===== src/rtl/pc_sequencer_if.sv =====
// Handshake/bus bundle for pc_sequencer: control inputs, targets and PC outputs.
interface pc_sequencer_if #(
    parameter int WIDTH = 32
);
    logic             load;
    logic             branch;
    logic             z_flag;
    logic [15:0]      imm16;
    logic             jump;
    logic [25:0]      jump_index;
    logic             jump_reg;
    logic [WIDTH-1:0] reg_target;
    logic [WIDTH-1:0] pc;
    logic [WIDTH-1:0] pc_plus4;
    logic             in_slot;
    logic             align_err;
    logic             slot_err;

    modport master (
        output load, branch, z_flag, imm16, jump,
        output jump_index, jump_reg, reg_target,
        input  pc, pc_plus4, in_slot, align_err, slot_err
    );

    modport slave (
        input  load, branch, z_flag, imm16, jump,
        input  jump_index, jump_reg, reg_target,
        output pc, pc_plus4, in_slot, align_err, slot_err
    );
endinterface


===== src/rtl/pc_sequencer.sv =====
// MIPS program-counter unit: PC register, incrementer, branch/jump targets
// and an optional one-instruction branch-delay-slot sequencer.
module pc_sequencer #(
    parameter int               WIDTH        = 32,
    parameter logic [WIDTH-1:0] RESET_VECTOR = '0,
    parameter int               INC          = 4,
    parameter bit               DELAY_SLOT   = 1'b1
) (
    input  logic           clk,
    input  logic           rst_n,
    pc_sequencer_if.slave  bus
);
    typedef enum logic {RUN, SLOT} state_t;

    state_t           r_state;
    logic [WIDTH-1:0] r_pc;
    logic [WIDTH-1:0] r_target;
    logic             r_in_slot;
    logic             r_align_err;
    logic             r_slot_err;

    logic [WIDTH-1:0] w_pc_plus4;
    logic [WIDTH-1:0] w_br_off;
    logic [WIDTH-1:0] w_br_tgt;
    logic [WIDTH-1:0] w_j_tgt;
    logic [WIDTH-1:0] w_jr_tgt;
    logic [WIDTH-1:0] w_target;
    logic             w_taken;
    logic             w_req;
    logic             w_misalign;

    assign w_pc_plus4 = r_pc + WIDTH'(INC);
    assign w_br_off   = {{(WIDTH-18){bus.imm16[15]}},
                         bus.imm16, 2'b00};
    assign w_br_tgt   = w_pc_plus4 + w_br_off;
    assign w_j_tgt    = {w_pc_plus4[WIDTH-1:28],
                         bus.jump_index, 2'b00};
    assign w_jr_tgt   = {bus.reg_target[WIDTH-1:2], 2'b00};
    assign w_taken    = bus.branch & bus.z_flag;
    assign w_req      = bus.jump_reg | bus.jump | w_taken;
    assign w_misalign = bus.jump_reg &
                        (|bus.reg_target[1:0]);

    // Overlapping requests resolve jump_reg > jump > branch.
    always_comb begin
        w_target = w_br_tgt;
        priority case (1'b1)
            bus.jump_reg: w_target = w_jr_tgt;
            bus.jump:     w_target = w_j_tgt;
            default:      w_target = w_br_tgt;
        endcase
    end

    always_ff @(posedge clk or negedge rst_n) begin
        if (!rst_n) begin
            r_state     <= RUN;
            r_pc        <= RESET_VECTOR;
            r_target    <= '0;
            r_in_slot   <= 1'b0;
            r_align_err <= 1'b0;
            r_slot_err  <= 1'b0;
        end else begin
            r_align_err <= 1'b0;
            if (bus.load) begin
                unique case (r_state)
                    RUN: begin
                        if (w_req) begin
                            r_align_err <= w_misalign;
                            if (DELAY_SLOT) begin
                                r_target  <= w_target;
                                r_pc      <= w_pc_plus4;
                                r_state   <= SLOT;
                                r_in_slot <= 1'b1;
                            end else begin
                                r_pc <= w_target;
                            end
                        end else begin
                            r_pc <= w_pc_plus4;
                        end
                    end
                    SLOT: begin
                        // A second redirect cannot be honoured here.
                        r_pc      <= r_target;
                        r_state   <= RUN;
                        r_in_slot <= 1'b0;
                        if (w_req)
                            r_slot_err <= 1'b1;
                    end
                    default: begin
                        r_state <= RUN;
                    end
                endcase
            end
        end
    end

    assign bus.pc        = r_pc;
    assign bus.pc_plus4  = w_pc_plus4;
    assign bus.in_slot   = r_in_slot;
    assign bus.align_err = r_align_err;
    assign bus.slot_err  = r_slot_err;
endmodule

===== src/flat_wrapper.sv =====
// flat-port wrapper written by rule: the top's interface ports become plain ports
module pc_sequencer_flat 
#(
    parameter int               WIDTH        = 32,
    parameter logic [WIDTH-1:0] RESET_VECTOR = '0,
    parameter int               INC          = 4,
    parameter bit               DELAY_SLOT   = 1'b1
)
  (clk, rst_n, bus_load, bus_branch, bus_z_flag, bus_imm16, bus_jump, bus_jump_index, bus_jump_reg, bus_reg_target, bus_pc, bus_pc_plus4, bus_in_slot, bus_align_err, bus_slot_err);
  pc_sequencer_if #(.WIDTH(WIDTH)) bus_i ();
  input  logic clk;
  input  logic rst_n;
  input wire logic [$bits(bus_i.load)-1:0] bus_load;
  input wire logic [$bits(bus_i.branch)-1:0] bus_branch;
  input wire logic [$bits(bus_i.z_flag)-1:0] bus_z_flag;
  input wire logic [$bits(bus_i.imm16)-1:0] bus_imm16;
  input wire logic [$bits(bus_i.jump)-1:0] bus_jump;
  input wire logic [$bits(bus_i.jump_index)-1:0] bus_jump_index;
  input wire logic [$bits(bus_i.jump_reg)-1:0] bus_jump_reg;
  input wire logic [$bits(bus_i.reg_target)-1:0] bus_reg_target;
  output wire logic [$bits(bus_i.pc)-1:0] bus_pc;
  output wire logic [$bits(bus_i.pc_plus4)-1:0] bus_pc_plus4;
  output wire logic [$bits(bus_i.in_slot)-1:0] bus_in_slot;
  output wire logic [$bits(bus_i.align_err)-1:0] bus_align_err;
  output wire logic [$bits(bus_i.slot_err)-1:0] bus_slot_err;
  assign bus_i.load = bus_load;
  assign bus_i.branch = bus_branch;
  assign bus_i.z_flag = bus_z_flag;
  assign bus_i.imm16 = bus_imm16;
  assign bus_i.jump = bus_jump;
  assign bus_i.jump_index = bus_jump_index;
  assign bus_i.jump_reg = bus_jump_reg;
  assign bus_i.reg_target = bus_reg_target;
  assign bus_pc = bus_i.pc;
  assign bus_pc_plus4 = bus_i.pc_plus4;
  assign bus_in_slot = bus_i.in_slot;
  assign bus_align_err = bus_i.align_err;
  assign bus_slot_err = bus_i.slot_err;
  pc_sequencer #(.WIDTH(WIDTH), .RESET_VECTOR(RESET_VECTOR), .INC(INC), .DELAY_SLOT(DELAY_SLOT)) u_core (.clk(clk), .rst_n(rst_n), .bus(bus_i));
endmodule

===== config.mk =====
export PLATFORM = asap7
export DESIGN_NAME = pc_sequencer_flat
export DESIGN_NICKNAME = d
export VERILOG_FILES = /design/src/rtl/pc_sequencer_if.sv /design/src/rtl/pc_sequencer.sv /design/src/flat_wrapper.sv
export SDC_FILE = /design/constraint.sdc
export NUM_CORES = 1
export LEC_CHECK = 0
export BUFFER_PORTS_ARGS = -buffer_cell BUFx4_ASAP7_75t_R
export CAP_MARGIN = 10
export CORE_MARGIN = 0.75
export CORE_UTILIZATION = 58
export CORNER = BC
export DETAILED_ROUTE_END_ITERATION = 12
export PLACE_DENSITY = 0.83
export SKIP_CTS_REPAIR_TIMING = 1
export SLEW_MARGIN = 5
export SYNTH_ARGS = -nofsm -noshare
export SYNTH_HDL_FRONTEND = slang
export SYNTH_SLANG_ARGS = --single-unit

===== constraint.sdc =====
# times in ps, capacitances in fF
create_clock -name clk -period 420 [get_ports clk]
set_input_delay 0 -clock clk [delete_from_list [all_inputs] [get_ports clk]]
set_output_delay 0 -clock clk [all_outputs]
set_load 1 [all_outputs]

==> flow_summary_export.csv, run 1 <==
group,metric,value,unit
detailed_routing,ant_nets,0,
synth,synth_most_common_cell,"INVx1",
clock_tree,clkTransAtPathRegs,20,ps
min_path,hold_depth,4,
worst_setup_path,r2r_slack,15,ps
synth,synth_seq_cells,68,
placed_design,placed_area,121.7,µm²
layout,final_util,73.64,%
placed_design,dp_slack,23.33,ps
detailed_routing,dr.pass1.iters,4,
sta,fmax,2468,MHz
flow_run,cap_viol_max_count,0,
synth,synth_top_area_share,24.89,%
detailed_routing,wl,2720,µm
floorplanning,ios,148,
synth,yosysWarnings,1,
floorplanning,dieArea,220.9,µm²
synth,synth_common_cells,"INVx1, DFFASRHQNx1, NAND2x1",
sta,setup_violations,0,
synth,synthFlopType,"DFFASRHQNx1",
min_path,min_from,"bus_jump_index[3]",
detailed_routing,drtIter0Drc,282,
pwr,peakVddDrop,3.715,mV
sta,period_needed,405.3,ps
sta,final.period_utilization,96.49,%
synth,yosys.cell_types.count,46,
worst_setup_path,cp.arrival,449,ps
worst_setup_path,worst_setup_path_start_kind,"register",
layout,fin_nets,1191,
sta,finalMaxSlewViolations,0,
sta,fin_skew,3.500,ps
synth,syn-instance-count,823,
layout,multi_input_area,69.27,µm²
placed_design,io_buffer_count,147,
worst_setup_path,crit_required,463,ps
clock_tree,cts_root_buf,"BUFx4",
worst_setup_path,reg2regPathDepth,13,
global_route,grt_pass1_wl,4008,µm
global_route,gr-usage-all-layers,14.06,%
floorplanning,start_util,58.70,%
worst_setup_path,cp-end-kind,"register",
clock_tree,htree_levels,3,
floorplanning,die_h,14.86,µm
layout,seq_area,25.78,µm²
worst_setup_path,r2r_start,"u_core.bus.pc[3]$_DFFE_PN0P_",
detailed_routing,wl_per_cell,2.246,µm
global_route,grt_max_degree,69,
sta,worstMarginPinSlew,141.4,ps
worst_setup_path,crit_type,"register to register",
synth,yosys.area.top_type,"DFFASRHQNx1",
layout,area_growth,25.47,%
placed_design,hpwl,1907,µm
synth,synth-seq-area-share,24.89,%
sta,relSlewSlack,55.81,%
sta,layout_setup_ws,14.74,ps
pwr,power.total,1.826,mW
detailed_routing,drc,0,
sta,tns,0,ps
worst_setup_path,crit_fanout,5,
pwr,leakage,77.13,nW
floorplanning,core,176.5,µm²
layout,n_antenna_cell,0,
clock_tree,cts_buffers,9,
detailed_routing,via_count,9180,
clock_tree,clk_path_buf_depth,2,
global_route,first_global_vias,7881,
clock_tree,clk_latency,49,ps
sta,rsz0062_at_grt,"no",
status,outcome,"completed",
layout,drive_gt1_share,49.33,%
worst_setup_path,crit_start,"u_core.bus.pc[3]$_DFFE_PN0P_",
pwr,power_density,14050,nW/µm²
min_path,holdPathEnd,"u_core.r_target[5]$_DFFE_PN0P_",
placed_design,routabilityCongestion,0.6169,
synth,synth.avg_cell_area,0.1259,µm²
layout,fin_area,130.0,µm²
sta,hold_violations,0,
synth,async_reset_ff_share,100.0,%
floorplanning,die_w,14.86,µm
synth,ys_top_cells_by_area,"DFFASRHQNx1, XNOR2x2, OA211x2",
min_path,hp-class,"input port to register",
layout,fill_cells,917,
synth,syn_area,103.6,µm²
worst_setup_path,rr_endpoint,"u_core.r_target[31]$_DFFE_PN0P_",
global_route,grt-ovfl-total,0,
floorplanning,num_rows,49,
detailed_routing,vias_per_cell,7.581,
clock_tree,clkSinkCount,68,
clock_tree,cts_tree,"done",
==> final cells by class <==
type	count	share of cell area, %
multi-input combinational	617	53.30
sequential	68	19.84
timing repair buffer	267	18.58
inverter	77	2.659
tie	68	2.289
tap	98	2.199
clock buffer	10	0.7629
clock inverter	6	0.3702
==> where the power goes <==
part | switching [mW] | internal (mW)
clock | 0.102 | 0.0625
sequential | 0.0768 | 0.336
combinational | 0.562 | 0.687
==> cells in the final DEF (no fill, tap or decap), drive strengths merged, types with 13 or more instances in the layout <==
cell and n:
AND2 46, AND3 21, AO21 55, AOI21 42, BUF 277, DFFASRHQN 68
INV 83, NAND2 61, NOR2 35, NOR3 13, OA21 52, OA211 49
OAI21 20, OR2 26, OR3 31, OR4 18, TIEHI 68, XNOR2 59
==> critical path, stage by stage, from the launching register on <==
cell and delay, ps:
DFFASRHQNx1 57, NOR2x1 29, XNOR2x2 37, FAx1 28
AO211x2 25, AO32x1 25, AOI211x1 20, OR3x1 24
AO21x1 24, AO21x1 27, AO221x1 29, AND2x2 18
OR4x1 25, OA211x2 27
==> worst max path at each step <==
stage | to | slack, ps | depth (start not counted)
after global placement | u_core.r_target[31]$_DFFE_PN0P_ | 27 | 13
after global routing | u_core.r_target[25]$_DFFE_PN0P_ | 6 | 14
final | u_core.r_target[31]$_DFFE_PN0P_ | 15 | 13
after detailed placement | u_core.r_target[31]$_DFFE_PN0P_ | 23 | 13
after CTS | u_core.r_target[31]$_DFFE_PN0P_ | 19 | 13
after floorplan | u_core.r_target[31]$_DFFE_PN0P_ | 38 | 14
==> cell families (layout without fill, tap and decap cells) <==
logic type / count (synthesis) / in the layout / synth area share, %
adders and majority gates: 9 / 9 / 1.281
AOI/OAI and AO/OA: 274 / 274 / 30.95
DFF: 68 / 68 / 24.89
xor gates and xnor gates: 64 / 64 / 9.910
and+or+nand+nor: 270 / 270 / 24.73
other: 1 / 68 / 0.04223
buffers and inverters: 137 / 360 / 8.193
==> routing by layer <==
layer | share of wire [%] | track usage (%) | wire length [µm]
M7 | 0 | 0 | 0
M6 | 0 | 0 | 0
M5 | 2.2 | 2.936 | 59
M4 | 13 | 4.212 | 362
M3 | 50 | 28.58 | 1373
M2 | 34 | 32.63 | 925
==> flip-flops by register name, indices dropped and copies added (netlist names) <==
name and flops:
u_core.r_state 1, u_core.bus.slot_err 1, u_core.bus.align_err 1, u_core.bus.in_slot 1, u_core.bus.pc 32, u_core.r_target 32
==> metrics by stage <==
step	cells	hold slack [ps]
final	1211	2.292
after global placement	1102	21.62
after floorplan	890	-16.90
after global routing	1211	0.9510
after detailed placement	1102	22.05
after CTS	1118	-31.12
Note: power is estimated with default switching activity, not from simulation.
==> run 2, diff against run 1 <==
--- a/config.mk
+++ b/config.mk
@@ -12,6 +12,7 @@
 export CORNER = BC
 export DETAILED_ROUTE_END_ITERATION = 12
 export PLACE_DENSITY = 0.83
+export RECOVER_POWER = 50
 export SKIP_CTS_REPAIR_TIMING = 1
 export SLEW_MARGIN = 5
 export SYNTH_ARGS = -nofsm -noshare
==> run 2 against run 1 <==
  * Sequential share of layout area barely moved
  * Routed wire length barely moved
  * Die area did not move
==> flow_summary_export.csv, run 2 (synthesized netlist as in run 1, its figures left out) <==
group,metric,value,unit
pwr,leakage,76.86,nW
detailed_routing,dr.pass1.iters,4,
clock_tree,cts_root_buf,"BUFx4",
worst_setup_path,crit_fanout,5,
detailed_routing,ant_nets,0,
sta,setup_violations,0,
sta,rsz0062_at_grt,"no",
sta,hold_violations,0,
sta,tns,0,ps
detailed_routing,via_count,9215,
detailed_routing,vias_per_cell,7.609,
global_route,grt_max_degree,69,
worst_setup_path,critical_path.slowest_cell,"DFFASRHQNx1",
worst_setup_path,cp.arrival,449,ps
floorplanning,die_h,14.86,µm
sta,finalMaxSlewViolations,0,
sta,worstMarginPinSlew,178.2,ps
layout,fin_nets,1191,
layout,final_util,73.54,%
sta,final.period_utilization,96.48,%
placed_design,routabilityCongestion,0.6169,
worst_setup_path,crit_top_cell,"AO21x1",
floorplanning,die_w,14.86,µm
global_route,grt-ovfl-total,0,
layout,area_growth,25.28,%
floorplanning,core,176.5,µm²
clock_tree,cts_tree,"done",
sta,fmax,2468,MHz
placed_design,placed_area,121.7,µm²
worst_setup_path,crit_type,"register to register",
clock_tree,htree_levels,3,
worst_setup_path,worst_setup_path_start_kind,"register",
placed_design,hpwl,1907,µm
floorplanning,ios,148,
layout,fin_area,129.8,µm²
flow_run,cap_viol_max_count,0,
worst_setup_path,worstPathCellList,"NOR2x1 -> XNOR2x2 -> FAx1 -> AO211x2 -> AO32x1 -> AOI211x1 -> OR3x1 -> AO21x1 -> AO21x1 -> AO221x1 -> AND2x2 -> OR4x1 -> OA211x2",
detailed_routing,drc,0,
sta,period_needed,405.2,ps
layout,final_cell_mix,"BUFx4, BUFx2, INVx1, DFFASRHQNx1, TIEHIx1",
detailed_routing,wl,2721,µm
floorplanning,num_rows,49,
global_route,gr-usage-all-layers,14.06,%
clock_tree,cts_buffers,9,
clock_tree,clkTransAtPathRegs,20,ps
min_path,hp-class,"input port to register",
floorplanning,dieArea,220.9,µm²
worst_setup_path,crit_required,464,ps
global_route,grt_pass1_wl,4008,µm
clock_tree,clkSinkCount,68,
detailed_routing,drtIter0Drc,257,
sta,layout_setup_ws,14.79,ps
layout,n_antenna_cell,0,
layout,layoutNonFillerInstCount,1211,
global_route,first_global_vias,7881,
detailed_routing,wl_m2,920,µm
detailed_routing,wl_m4,360,µm
detailed_routing,wl_m3,1380,µm
worst_setup_path,cp-end-kind,"register",
detailed_routing,wl_per_cell,2.247,µm
placed_design,dp_slack,23.33,ps
floorplanning,start_util,58.70,%
status,outcome,"completed",
pwr,power_density,14010,nW/µm²
placed_design,place_inst,1102,
clock_tree,clk_path_buf_depth,2,
layout,mostFrequentLayoutCell,"BUFx4",
sta,fin_skew,3.339,ps
pwr,peakVddDrop,3.665,mV
layout,drive_gt1_share,49.33,%
clock_tree,clk_latency,49,ps
worst_setup_path,cp_slowest_stage_delay,57,ps
sta,relSlewSlack,44.30,%
placed_design,io_buffer_count,147,
==> run 2: changes by cell type in the layout (fill, tap and decap cells not counted) <==
cell   delta
BUFx3    -11
BUFx4     -1
BUFx2    +12
==> run 2: power breakdown <==
| group | internal [mW] | total [mW] | switching, mW |
|---|---|---|---|
| clock | 0.0625 | 0.164 | 0.101 |
| sequential | 0.336 | 0.412 | 0.0761 |
| combinational | 0.681 | 1.24 | 0.561 |
==> run 2: worst max-delay path, delay by kind of cell (launching register included) <==
kind / cells / cell delay, ps
simple gates: 4 / 96
xor+xnor: 1 / 37
compound gates: 7 / 177
flops: 1 / 57
fa+ha+maj: 1 / 28
==> run 2: final cells by class <==
class	instances	area, µm²
fillers	913	46.70
tie cells	68	2.974
clock buffers	10	0.9914
multi-input cells	617	69.27
repair buffers	267	23.95
well taps	98	2.858
inverters	77	3.455
flip-flops and latches	68	25.78
clock inverters	6	0.4811
==> run 2: path summary, 6_finish.rpt <==
path                                                   end                       startpoint  cells past startpoint  slack [ps]
setup / recovery           u_core.r_target[31]$_DFFE_PN0P_     u_core.bus.pc[3]$_DFFE_PN0P_                     13          15
hold / removal              u_core.r_target[5]$_DFFE_PN0P_                bus_jump_index[3]                      4           2
setup reg to reg           u_core.r_target[31]$_DFFE_PN0P_     u_core.bus.pc[3]$_DFFE_PN0P_                     13          15
hold reg to reg            u_core.r_target[10]$_DFFE_PN0P_  u_core.r_target[10]$_DFFE_PN0P_                      1          38
max in group asynchronous  u_core.r_target[12]$_DFFE_PN0P_                            rst_n                      6         322
min in group asynchronous  u_core.r_target[24]$_DFFE_PN0P_                            rst_n                      5          21
==> run 2: through the flow <==
step                      hold slack, ps  total power, mW
after floorplan                   -16.90            1.351
after global placement             21.62            1.621
after detailed placement           22.05            1.626
after CTS                         -31.12            1.787
after global routing              0.9510            1.873
final                              2.360            1.819
==> run 2: routing by layer <==
layer,global-route usage [%],part of all wire (%),vias up
M1,-,-,3391
M5,2.936,2.2,0
M3,28.58,51,747
M4,4.212,13,91
M7,0,0,-
M2,32.63,34,4986
M6,0,0,0
